**config.mk**
```make
export PLATFORM = asap7
export DESIGN_NAME = game_sequencer
export DESIGN_NICKNAME = d
export VERILOG_FILES = /design/src/rtl/game_sequencer.sv
export SDC_FILE = /design/constraint.sdc
export NUM_CORES = 1
export LEC_CHECK = 0
export BUFFER_PORTS_ARGS = -buffer_cell BUFx2_ASAP7_75t_R
export CAP_MARGIN = 15
export CORE_MARGIN = 2
export CORE_UTILIZATION = 35
export CORNER = TC
export DETAILED_ROUTE_END_ITERATION = 8
export GPL_TIMING_DRIVEN = 0
export PLACE_DENSITY_LB_ADDON = 0.15
export SLEW_MARGIN = 25
export SYNTH_ARGS = -nofsm -noshare
export SYNTH_HDL_FRONTEND = slang
export SYNTH_SLANG_ARGS = --single-unit
```
**constraint.sdc**
```tcl
# times in ps, capacitances in fF
create_clock -name vga_clock -period 465 [get_ports vga_clock]
set_input_delay 69.75 -clock vga_clock [delete_from_list [all_inputs] [get_ports vga_clock]]
set_output_delay 69.75 -clock vga_clock [all_outputs]
set_load 2 [all_outputs]
```
**src/rtl/game_sequencer.sv**
```systemverilog
// Game-flow controller: walks the level instances through title, load,
// play, result-hold and end screens.  It picks the active level, drives that
// level's active-low reset, tracks remaining lives and advances the level
// index on a win.  Every output is a register; the next-state logic below
// also computes the next output values so they change together with the state.
module game_sequencer #(
    parameter int NUM_LEVELS    = 3,
    parameter int LIVES         = 3,
    parameter int LOAD_CYCLES   = 4,
    parameter int SETTLE_CYCLES = 2,
    parameter int HOLD_CYCLES   = 25_000_000,
    localparam int SEL_W = (NUM_LEVELS > 1) ? $clog2(NUM_LEVELS) : 1,
    localparam int LV_W  = (LIVES > 0) ? $clog2(LIVES + 1) : 1
) (
    input  logic             vga_clock,
    input  logic             reset,
    input  logic             start_button,
    input  logic             level_win,
    input  logic             level_lose,
    output logic [SEL_W-1:0] level_select,
    output logic             level_reset_n,
    output logic [1:0]       screen_mode,
    output logic [LV_W-1:0]  lives,
    output logic             game_won,
    output logic             game_over
);

    typedef enum logic [2:0] {
        ST_TITLE,
        ST_LOAD,
        ST_PLAY,
        ST_WIN_HOLD,
        ST_LOSE_HOLD,
        ST_VICTORY,
        ST_GAME_OVER
    } state_t;

    // Terminal counts for the shared 32-bit timer.
    localparam logic [31:0]      LOAD_LAST  = 32'(LOAD_CYCLES - 1);
    localparam logic [31:0]      HOLD_LAST  = 32'(HOLD_CYCLES - 1);
    localparam logic [31:0]      SETTLE_LEN = 32'(SETTLE_CYCLES);
    localparam logic [SEL_W-1:0] SEL_LAST   = SEL_W'(NUM_LEVELS - 1);
    localparam logic [LV_W-1:0]  LIVES_INIT = LV_W'(LIVES);

    state_t            state_q, state_d;
    logic [31:0]       timer_q, timer_d;
    logic [SEL_W-1:0]  sel_q, sel_d;
    logic [LV_W-1:0]   lives_q, lives_d;
    logic              start_q;
    logic              start_rise;
    logic              level_reset_n_q, level_reset_n_d;
    logic [1:0]        screen_mode_q, screen_mode_d;
    logic              game_won_q, game_won_d;
    logic              game_over_q, game_over_d;

    // A start press acts only on its first cycle; because the edge lasts one
    // cycle it is naturally consumed by whichever transition it triggers.
    assign start_rise = start_button & ~start_q;

    // Next-state, timer, level index and lives; registered output values are
    // decoded from the next state so they line up with it.
    always_comb begin
        state_d         = state_q;
        timer_d         = timer_q + 32'd1;
        sel_d           = sel_q;
        lives_d         = lives_q;
        level_reset_n_d = 1'b0;
        screen_mode_d   = 2'd0;
        game_won_d      = 1'b0;
        game_over_d     = 1'b0;

        case (state_q)
            ST_TITLE: begin
                timer_d = '0;
                if (start_rise) begin
                    state_d = ST_LOAD;
                end
            end
            ST_LOAD: begin
                if (timer_q == LOAD_LAST) begin
                    state_d = ST_PLAY;
                end
            end
            ST_PLAY: begin
                // Stop counting once settled so the flags are never masked again.
                timer_d = (timer_q < SETTLE_LEN) ? timer_q + 32'd1 : timer_q;
                if (timer_q >= SETTLE_LEN) begin
                    if (level_lose) begin
                        state_d = ST_LOSE_HOLD;
                        lives_d = (lives_q == '0) ? '0 : lives_q - LV_W'(1);
                    end else if (level_win) begin
                        state_d = ST_WIN_HOLD;
                    end
                end
            end
            ST_WIN_HOLD: begin
                if (timer_q == HOLD_LAST) begin
                    if (sel_q == SEL_LAST) begin
                        state_d = ST_VICTORY;
                    end else begin
                        state_d = ST_LOAD;
                        sel_d   = sel_q + SEL_W'(1);
                    end
                end
            end
            ST_LOSE_HOLD: begin
                if (timer_q == HOLD_LAST) begin
                    state_d = (lives_q == '0) ? ST_GAME_OVER : ST_LOAD;
                end
            end
            ST_VICTORY, ST_GAME_OVER: begin
                timer_d = '0;
                if (start_rise) begin
                    state_d = ST_LOAD;
                    sel_d   = '0;
                    lives_d = LIVES_INIT;
                end
            end
            default: begin
                state_d = ST_TITLE;
            end
        endcase

        // Every state change restarts the timer from zero.
        if (state_d != state_q) begin
            timer_d = '0;
        end

        case (state_d)
            ST_LOAD: begin
                screen_mode_d = 2'd1;
            end
            ST_PLAY: begin
                screen_mode_d   = 2'd1;
                level_reset_n_d = 1'b1;
            end
            ST_WIN_HOLD: begin
                screen_mode_d   = 2'd2;
                level_reset_n_d = 1'b1;
            end
            ST_LOSE_HOLD: begin
                screen_mode_d   = 2'd3;
                level_reset_n_d = 1'b1;
            end
            ST_VICTORY: begin
                screen_mode_d = 2'd2;
                game_won_d    = 1'b1;
            end
            ST_GAME_OVER: begin
                screen_mode_d = 2'd3;
                game_over_d   = 1'b1;
            end
            default: begin
                screen_mode_d = 2'd0;
            end
        endcase
    end

    // State, counters and registered outputs, with synchronous reset.
    always_ff @(posedge vga_clock) begin
        if (reset) begin
            state_q         <= ST_TITLE;
            timer_q         <= '0;
            sel_q           <= '0;
            lives_q         <= LIVES_INIT;
            start_q         <= 1'b0;
            level_reset_n_q <= 1'b0;
            screen_mode_q   <= 2'd0;
            game_won_q      <= 1'b0;
            game_over_q     <= 1'b0;
        end else begin
            state_q         <= state_d;
            timer_q         <= timer_d;
            sel_q           <= sel_d;
            lives_q         <= lives_d;
            start_q         <= start_button;
            level_reset_n_q <= level_reset_n_d;
            screen_mode_q   <= screen_mode_d;
            game_won_q      <= game_won_d;
            game_over_q     <= game_over_d;
        end
    end

    assign level_select  = sel_q;
    assign lives         = lives_q;
    assign level_reset_n = level_reset_n_q;
    assign screen_mode   = screen_mode_q;
    assign game_won      = game_won_q;
    assign game_over     = game_over_q;

endmodule

```
==> impl_metrics.toml, run 1 <==
[detailed_routing]
drt_pass1_iterations = 2
wirelength_um = 694
drt_iter0_markers = 50
ant_nets = 0
drc = 0
dr_wl_m3_um = 349
m2_length_um = 300
wire_per_inst_um = 1.846
wl_m4_um = 35
viasPerCell = 6.907
via_count = 2597

[die]
dieHeight_um = 14.24
initial_utilization = 0.3620
ios = 14
die_area_sq_um = 202.8
die_w_um = 14.24
core_sq_um = 101.4
rows = 37

[timing]
min_period_ps = 418.2
drv_slew = 0
rsz0062_at_grt = "false"
fin_skew_ps = 6.254
maxSlewHeadroom = 0.8056
fmax_mhz = 2391
fin_crit_sh = 0.8994
worst_pin_slew_ps = 62.20
setup_ws_ps = 46.78
setup_tns_ps = 0
setup_violations = 0
hold_viol_final = 0

[power]
vdd_ir_drop_max_mv = 1.904
leakage_nw = 41.23
powerDensity_nw_per_um2 = 5011

[global_route]
grt_overflow_total = 0
grt_max_degree = 14
track_usage = 0.04258
grt_pass1_vias = 2371
grt_pass1_wl_um = 1124

[min_path]
whs_path_depth = 2
min_from = "reset"
holdPathEnd = "level_reset_n"
hold_class = "input port to flip-flop"

[finish]
final_cell_mix = "DFFHQNx1 (45), NAND2x1 (27), OR3x1 (26)"
synthToLayoutAreaGrowth_pct = 10.96
nNetsFinal = 307
fill_cells = 526
drive_gt1_frac = 0.3477
insertedDiodeCount = 0
multi_input_area_sq_um = 21.46
finalNonFillerCells = 376
mostFrequentLayoutCell = "DFFHQNx1"
seq_area_sq_um = 13.12

[place]
numPortBuffers = 13
hpwlAfterDp_um = 519.4
dp_cells = 369
gp_congestion = 0.5283
pre_cts_ws_ps = 53.97

[logic_synthesis]
synthArstFlopShare = 0
synthCells = 282
synthDistinctLibCells = 33
synth_area_per_cell_sq_um = 0.1302
ys_seq_area_frac = 0.3574
synth-seq-cells = 45
ys_warn_count = 1
synth-main-ff-cell = "DFFHQNx1"
syn-num-nets = 287
syn_area_sq_um = 36.71

[outcome]
outcome = "finished, final reports clean"

[clocking]
post_cts_resized = 0
postCtsSetupBuffers = 0
cts_inserted_buffers = 5
cts_tree = "built"
clk_pin_slew_ps = 43
clk_path_buf_depth = 2
clkSinkCount = 45
h-tree-depth = 2
clock-root-buffer = "BUFx2"
worstSkewPairLatency_ps = 57
hold_buffers = 0

[critical_path]
path_class = "flip-flop to flip-flop"
r2r_start = "timer_q[11]"
crit_path_end_kind = "flip-flop"
ff2ff_setup_slack_ps = 47
crit_path_max_fanout = 10
crit_arrival_ps = 464
required_ps = 511
r2r_end = "timer_q[12]"
reg2reg_depth = 9
crit_path_start_kind = "flip-flop"

[job]
cap_violations = 0
power by group:
| part | internal, mW | switching (mW) | leakage [nW] |
|---|---|---|---|
| logic | 0.00649 | 0.00782 | 30.2 |
| registers | 0.115 | 0.000814 | 9.85 |
| clock network | 0.0362 | 0.0381 | 1.19 |
per-stage QoR:
stage / util / power, mW / cell area, sq um / hold WS [ps]
final: 0.4017 / 0.2041 / 40.74 / 26.51
after floorplan: - / 0.1322 / 36.71 / 64.46
after global placement: 0.3926 / 0.1353 / 39.82 / 70.55
after global routing: 0.4017 / 0.2091 / 40.74 / 23.84
after CTS: 0.4017 / 0.2056 / 40.74 / 25.64
after detailed placement: 0.3926 / 0.1353 / 39.82 / 70.50
cell families (layout without fill, tap and decap cells):
kind of cell | after synthesis | after routing | share of synthesized area
buf+inv | 30 | 50 | 0.05798
compound gates | 32 | 32 | 0.1013
flops | 45 | 45 | 0.3574
simple gates | 164 | 164 | 0.4353
xor+xnor | 11 | 11 | 0.04805
sequential cells by signal, indices dropped and copies added (netlist names):
signal	cells
screen_mode	2
game_over	1
state_q	3
timer_q	32
start_q	1
lives	2
game_won	1
level_select	2
level_reset_n	1
routing by layer:
metal,share of wire,up-vias,global-route usage
M1,-,1057,-
M2,0.43,1426,0.09846
M3,0.50,102,0.08715
M4,0.050,12,0.01146
M5,0.014,0,0.008903
M6,0,0,0
M7,0,-,0
critical path, stage by stage (launching register included):
cell and delay (ps):
DFFHQNx1 80, OR5x1 63, NOR3x1 19, AND5x1 42
AO221x1 35, AO21x1 18, BUFx2 29, AO21x1 34
BUFx2 42, AND4x2 41
worst max-delay path by stage:
stage,start,end,slack (ps),depth (start not counted)
finish,timer_q[11],timer_q[12],47,9
floorplan,timer_q[3],timer_q[13],78,8
global placement,timer_q[3],timer_q[12],53,8
detailed placement,timer_q[13],timer_q[12],54,9
global route,timer_q[11],timer_q[12],38,9
CTS,timer_q[3],timer_q[12],49,8
final cells by class:
| type | instances | share of cell area |
|---|---|---|
| Buffer | 12 | 0.03293 |
| Clock buffer | 7 | 0.02255 |
| Inverter | 18 | 0.01933 |
| Multi-Input combinational cell | 207 | 0.5268 |
| Sequential cell | 45 | 0.3221 |
| Tap cell | 74 | 0.05297 |
| Timing Repair Buffer | 13 | 0.02326 |
synthesized netlist by cell type (2+ instances only):
library cell	count	share of area
OA21x2	6	0.017
AND2x2	15	0.036
OAI22x1	3	0.012
AND3x1	22	0.052
AND4x1	7	0.019
OAI21x1	11	0.035
NOR2x1	9	0.021
NOR3x1	2	0.0087
OR4x1	8	0.022
OR5x1	4	0.013
BUFx2	5	0.0099
OR3x1	26	0.062
OR2x4	3	0.0095
INVx1	18	0.021
AOI21x1	2	0.0064
XOR2x2	9	0.039
XNOR2x2	2	0.0087
NAND3x1	2	0.0087
OR2x2	8	0.019
AO21x1	5	0.012
OR4x2	2	0.0064
BUFx6f	6	0.024
DFFHQNx1	45	0.36
AND4x2	25	0.079
AND5x1	3	0.0095
NAND2x1	27	0.064
Note: power is estimated with default switching activity, not from simulation.
==> run 2: changes to the inputs <==
--- a/config.mk
+++ b/config.mk
@@ -13,6 +13,7 @@
 export DETAILED_ROUTE_END_ITERATION = 8
 export GPL_TIMING_DRIVEN = 0
 export PLACE_DENSITY_LB_ADDON = 0.15
+export SKIP_LAST_GASP = 1
 export SLEW_MARGIN = 25
 export SYNTH_ARGS = -nofsm -noshare
 export SYNTH_HDL_FRONTEND = slang
==> constraint.sdc (replaced) <==
# times in ps, capacitances in fF
create_clock -name vga_clock -period 465 [get_ports vga_clock]
set_input_delay 23.25 -clock vga_clock [delete_from_list [all_inputs] [get_ports vga_clock]]
set_output_delay 23.25 -clock vga_clock [all_outputs]
set_load 2 [all_outputs]
==> impl_metrics.toml, run 2 (synthesized netlist as in run 1, its figures left out) <==
[detailed_routing]
drc = 0
drt_pass1_iterations = 2
via_count = 2587
wire_per_inst_um = 1.839
wirelength_um = 699
drt_iter0_markers = 55
viasPerCell = 6.808
ant_nets = 0

[critical_path]
r2r_end = "timer_q[12]"
ff2ff_setup_slack_ps = 46
crit_path_end_kind = "flip-flop"
reg2reg_depth = 9
slowest_stage = "DFFHQNx1"
r2r_start = "timer_q[11]"
crit_arrival_ps = 465
crit_path_start_kind = "flip-flop"
worst_path_largest_cell_delay_ps = 80
crit_path_max_fanout = 10
required_ps = 511
cp_cell_sequence = "OR5x1, NOR3x1, AND5x1, AO221x1, AO21x1, BUFx2, AO21x1, BUFx2, AND4x2"
path_class = "flip-flop to flip-flop"

[timing]
rsz0062_at_grt = "false"
hold_ws_ps = 4.275
hold_viol_final = 0
fin_crit_sh = 0.9010
setup_tns_ps = 0
min_period_ps = 419.0
worst_pin_slew_ps = 61.98
drv_slew = 0
maxSlewHeadroom = 0.8063
fin_skew_ps = 6.352
fmax_mhz = 2387
setup_violations = 0
setup_ws_ps = 46.02

[die]
dieHeight_um = 14.24
core_sq_um = 101.4
rows = 37
die_area_sq_um = 202.8
ios = 14
die_w_um = 14.24
initial_utilization = 0.3620

[global_route]
grt_pass1_wl_um = 1137
grt_max_degree = 14
grt_pass1_vias = 2383
grt_overflow_total = 0
track_usage = 0.04309

[clocking]
h-tree-depth = 2
cts_tree = "built"
clock-root-buffer = "BUFx2"
clkSinkCount = 45
worstSkewPairLatency_ps = 57
clk_pin_slew_ps = 44
clk_path_buf_depth = 2
postCtsSetupBuffers = 0
cts_inserted_buffers = 5

[power]
power.total_mw = 0.2047
powerDensity_nw_per_um2 = 4989
vdd_ir_drop_max_mv = 1.904
leakage_nw = 41.51

[min_path]
min_from = "reset"
whs_path_depth = 3
hold_class = "input port to flip-flop"
holdPathEnd = "state_q[2]"

[place]
dpl_cell_area_sq_um = 39.82
hpwlAfterDp_um = 519.4
numPortBuffers = 13
gp_congestion = 0.5283
dp_cells = 369
pre_cts_ws_ps = 53.97

[finish]
drive_gt1_frac = 0.3562
nNetsFinal = 311
finalNonFillerCells = 380
mostFrequentLayoutCell = "DFFHQNx1"
fin_area_sq_um = 41.03
final_cell_mix = "DFFHQNx1 (45), BUFx2 (27), NAND2x1 (27)"
largest_reg_flops = 32
reg_top3 = "timer_q x32, state_q x3"
synthToLayoutAreaGrowth_pct = 11.76
insertedDiodeCount = 0
regMostFlops = "timer_q"
final_util = 0.4045

[job]
cap_violations = 0

[outcome]
outcome = "finished, final reports clean"
-- run 2: cell type report --
class                   instances  area [sq um]
fillers                       532         60.39
flip-flops and latches         45         13.12
repair buffers                 17         1.239
inverters                      18        0.7873
plain buffers                  12         1.341
multi-input cells             207         21.46
clock buffers                   7        0.9185
well taps                      74         2.158
-- run 2: layer usage --
layer	GRT usage	wire length, um
M7	0	0
M6	0	0
M5	0.008903	10
M4	0.01126	35
M3	0.08835	349
M2	0.09988	303
-- run 2: worst max-delay path, delay by kind of cell (launching register included) --
kind,cells,cell delay [ps]
and+or+nand+nor,4,165
buffers and inverters,2,71
DFF,1,80
AOI/OAI and AO/OA,3,88
-- run 2: how the worst max path moves through the flow --
| stage | from | end | slack, ps | cells past startpoint |
|---|---|---|---|---|
| final | timer_q[11] | timer_q[12] | 46 | 9 |
| after global routing | timer_q[11] | timer_q[12] | 38 | 9 |
| after CTS | timer_q[3] | timer_q[12] | 49 | 8 |
| after detailed placement | timer_q[13] | timer_q[12] | 54 | 9 |
| after global placement | timer_q[3] | timer_q[12] | 53 | 8 |
| after floorplan | timer_q[3] | timer_q[13] | 78 | 8 |
-- run 2: power breakdown --
group | total, mW | internal, mW | switching [mW]
registers | 0.116 | 0.115 | 0.000816
clock network | 0.0742 | 0.0362 | 0.0380
logic | 0.0149 | 0.00691 | 0.00800
-- run 2: timing repair --
item,4_1_cts,5_1_grt
endpoints found under the hold margin,4,0
gates resized for setup,0,0
hold buffers,4,0
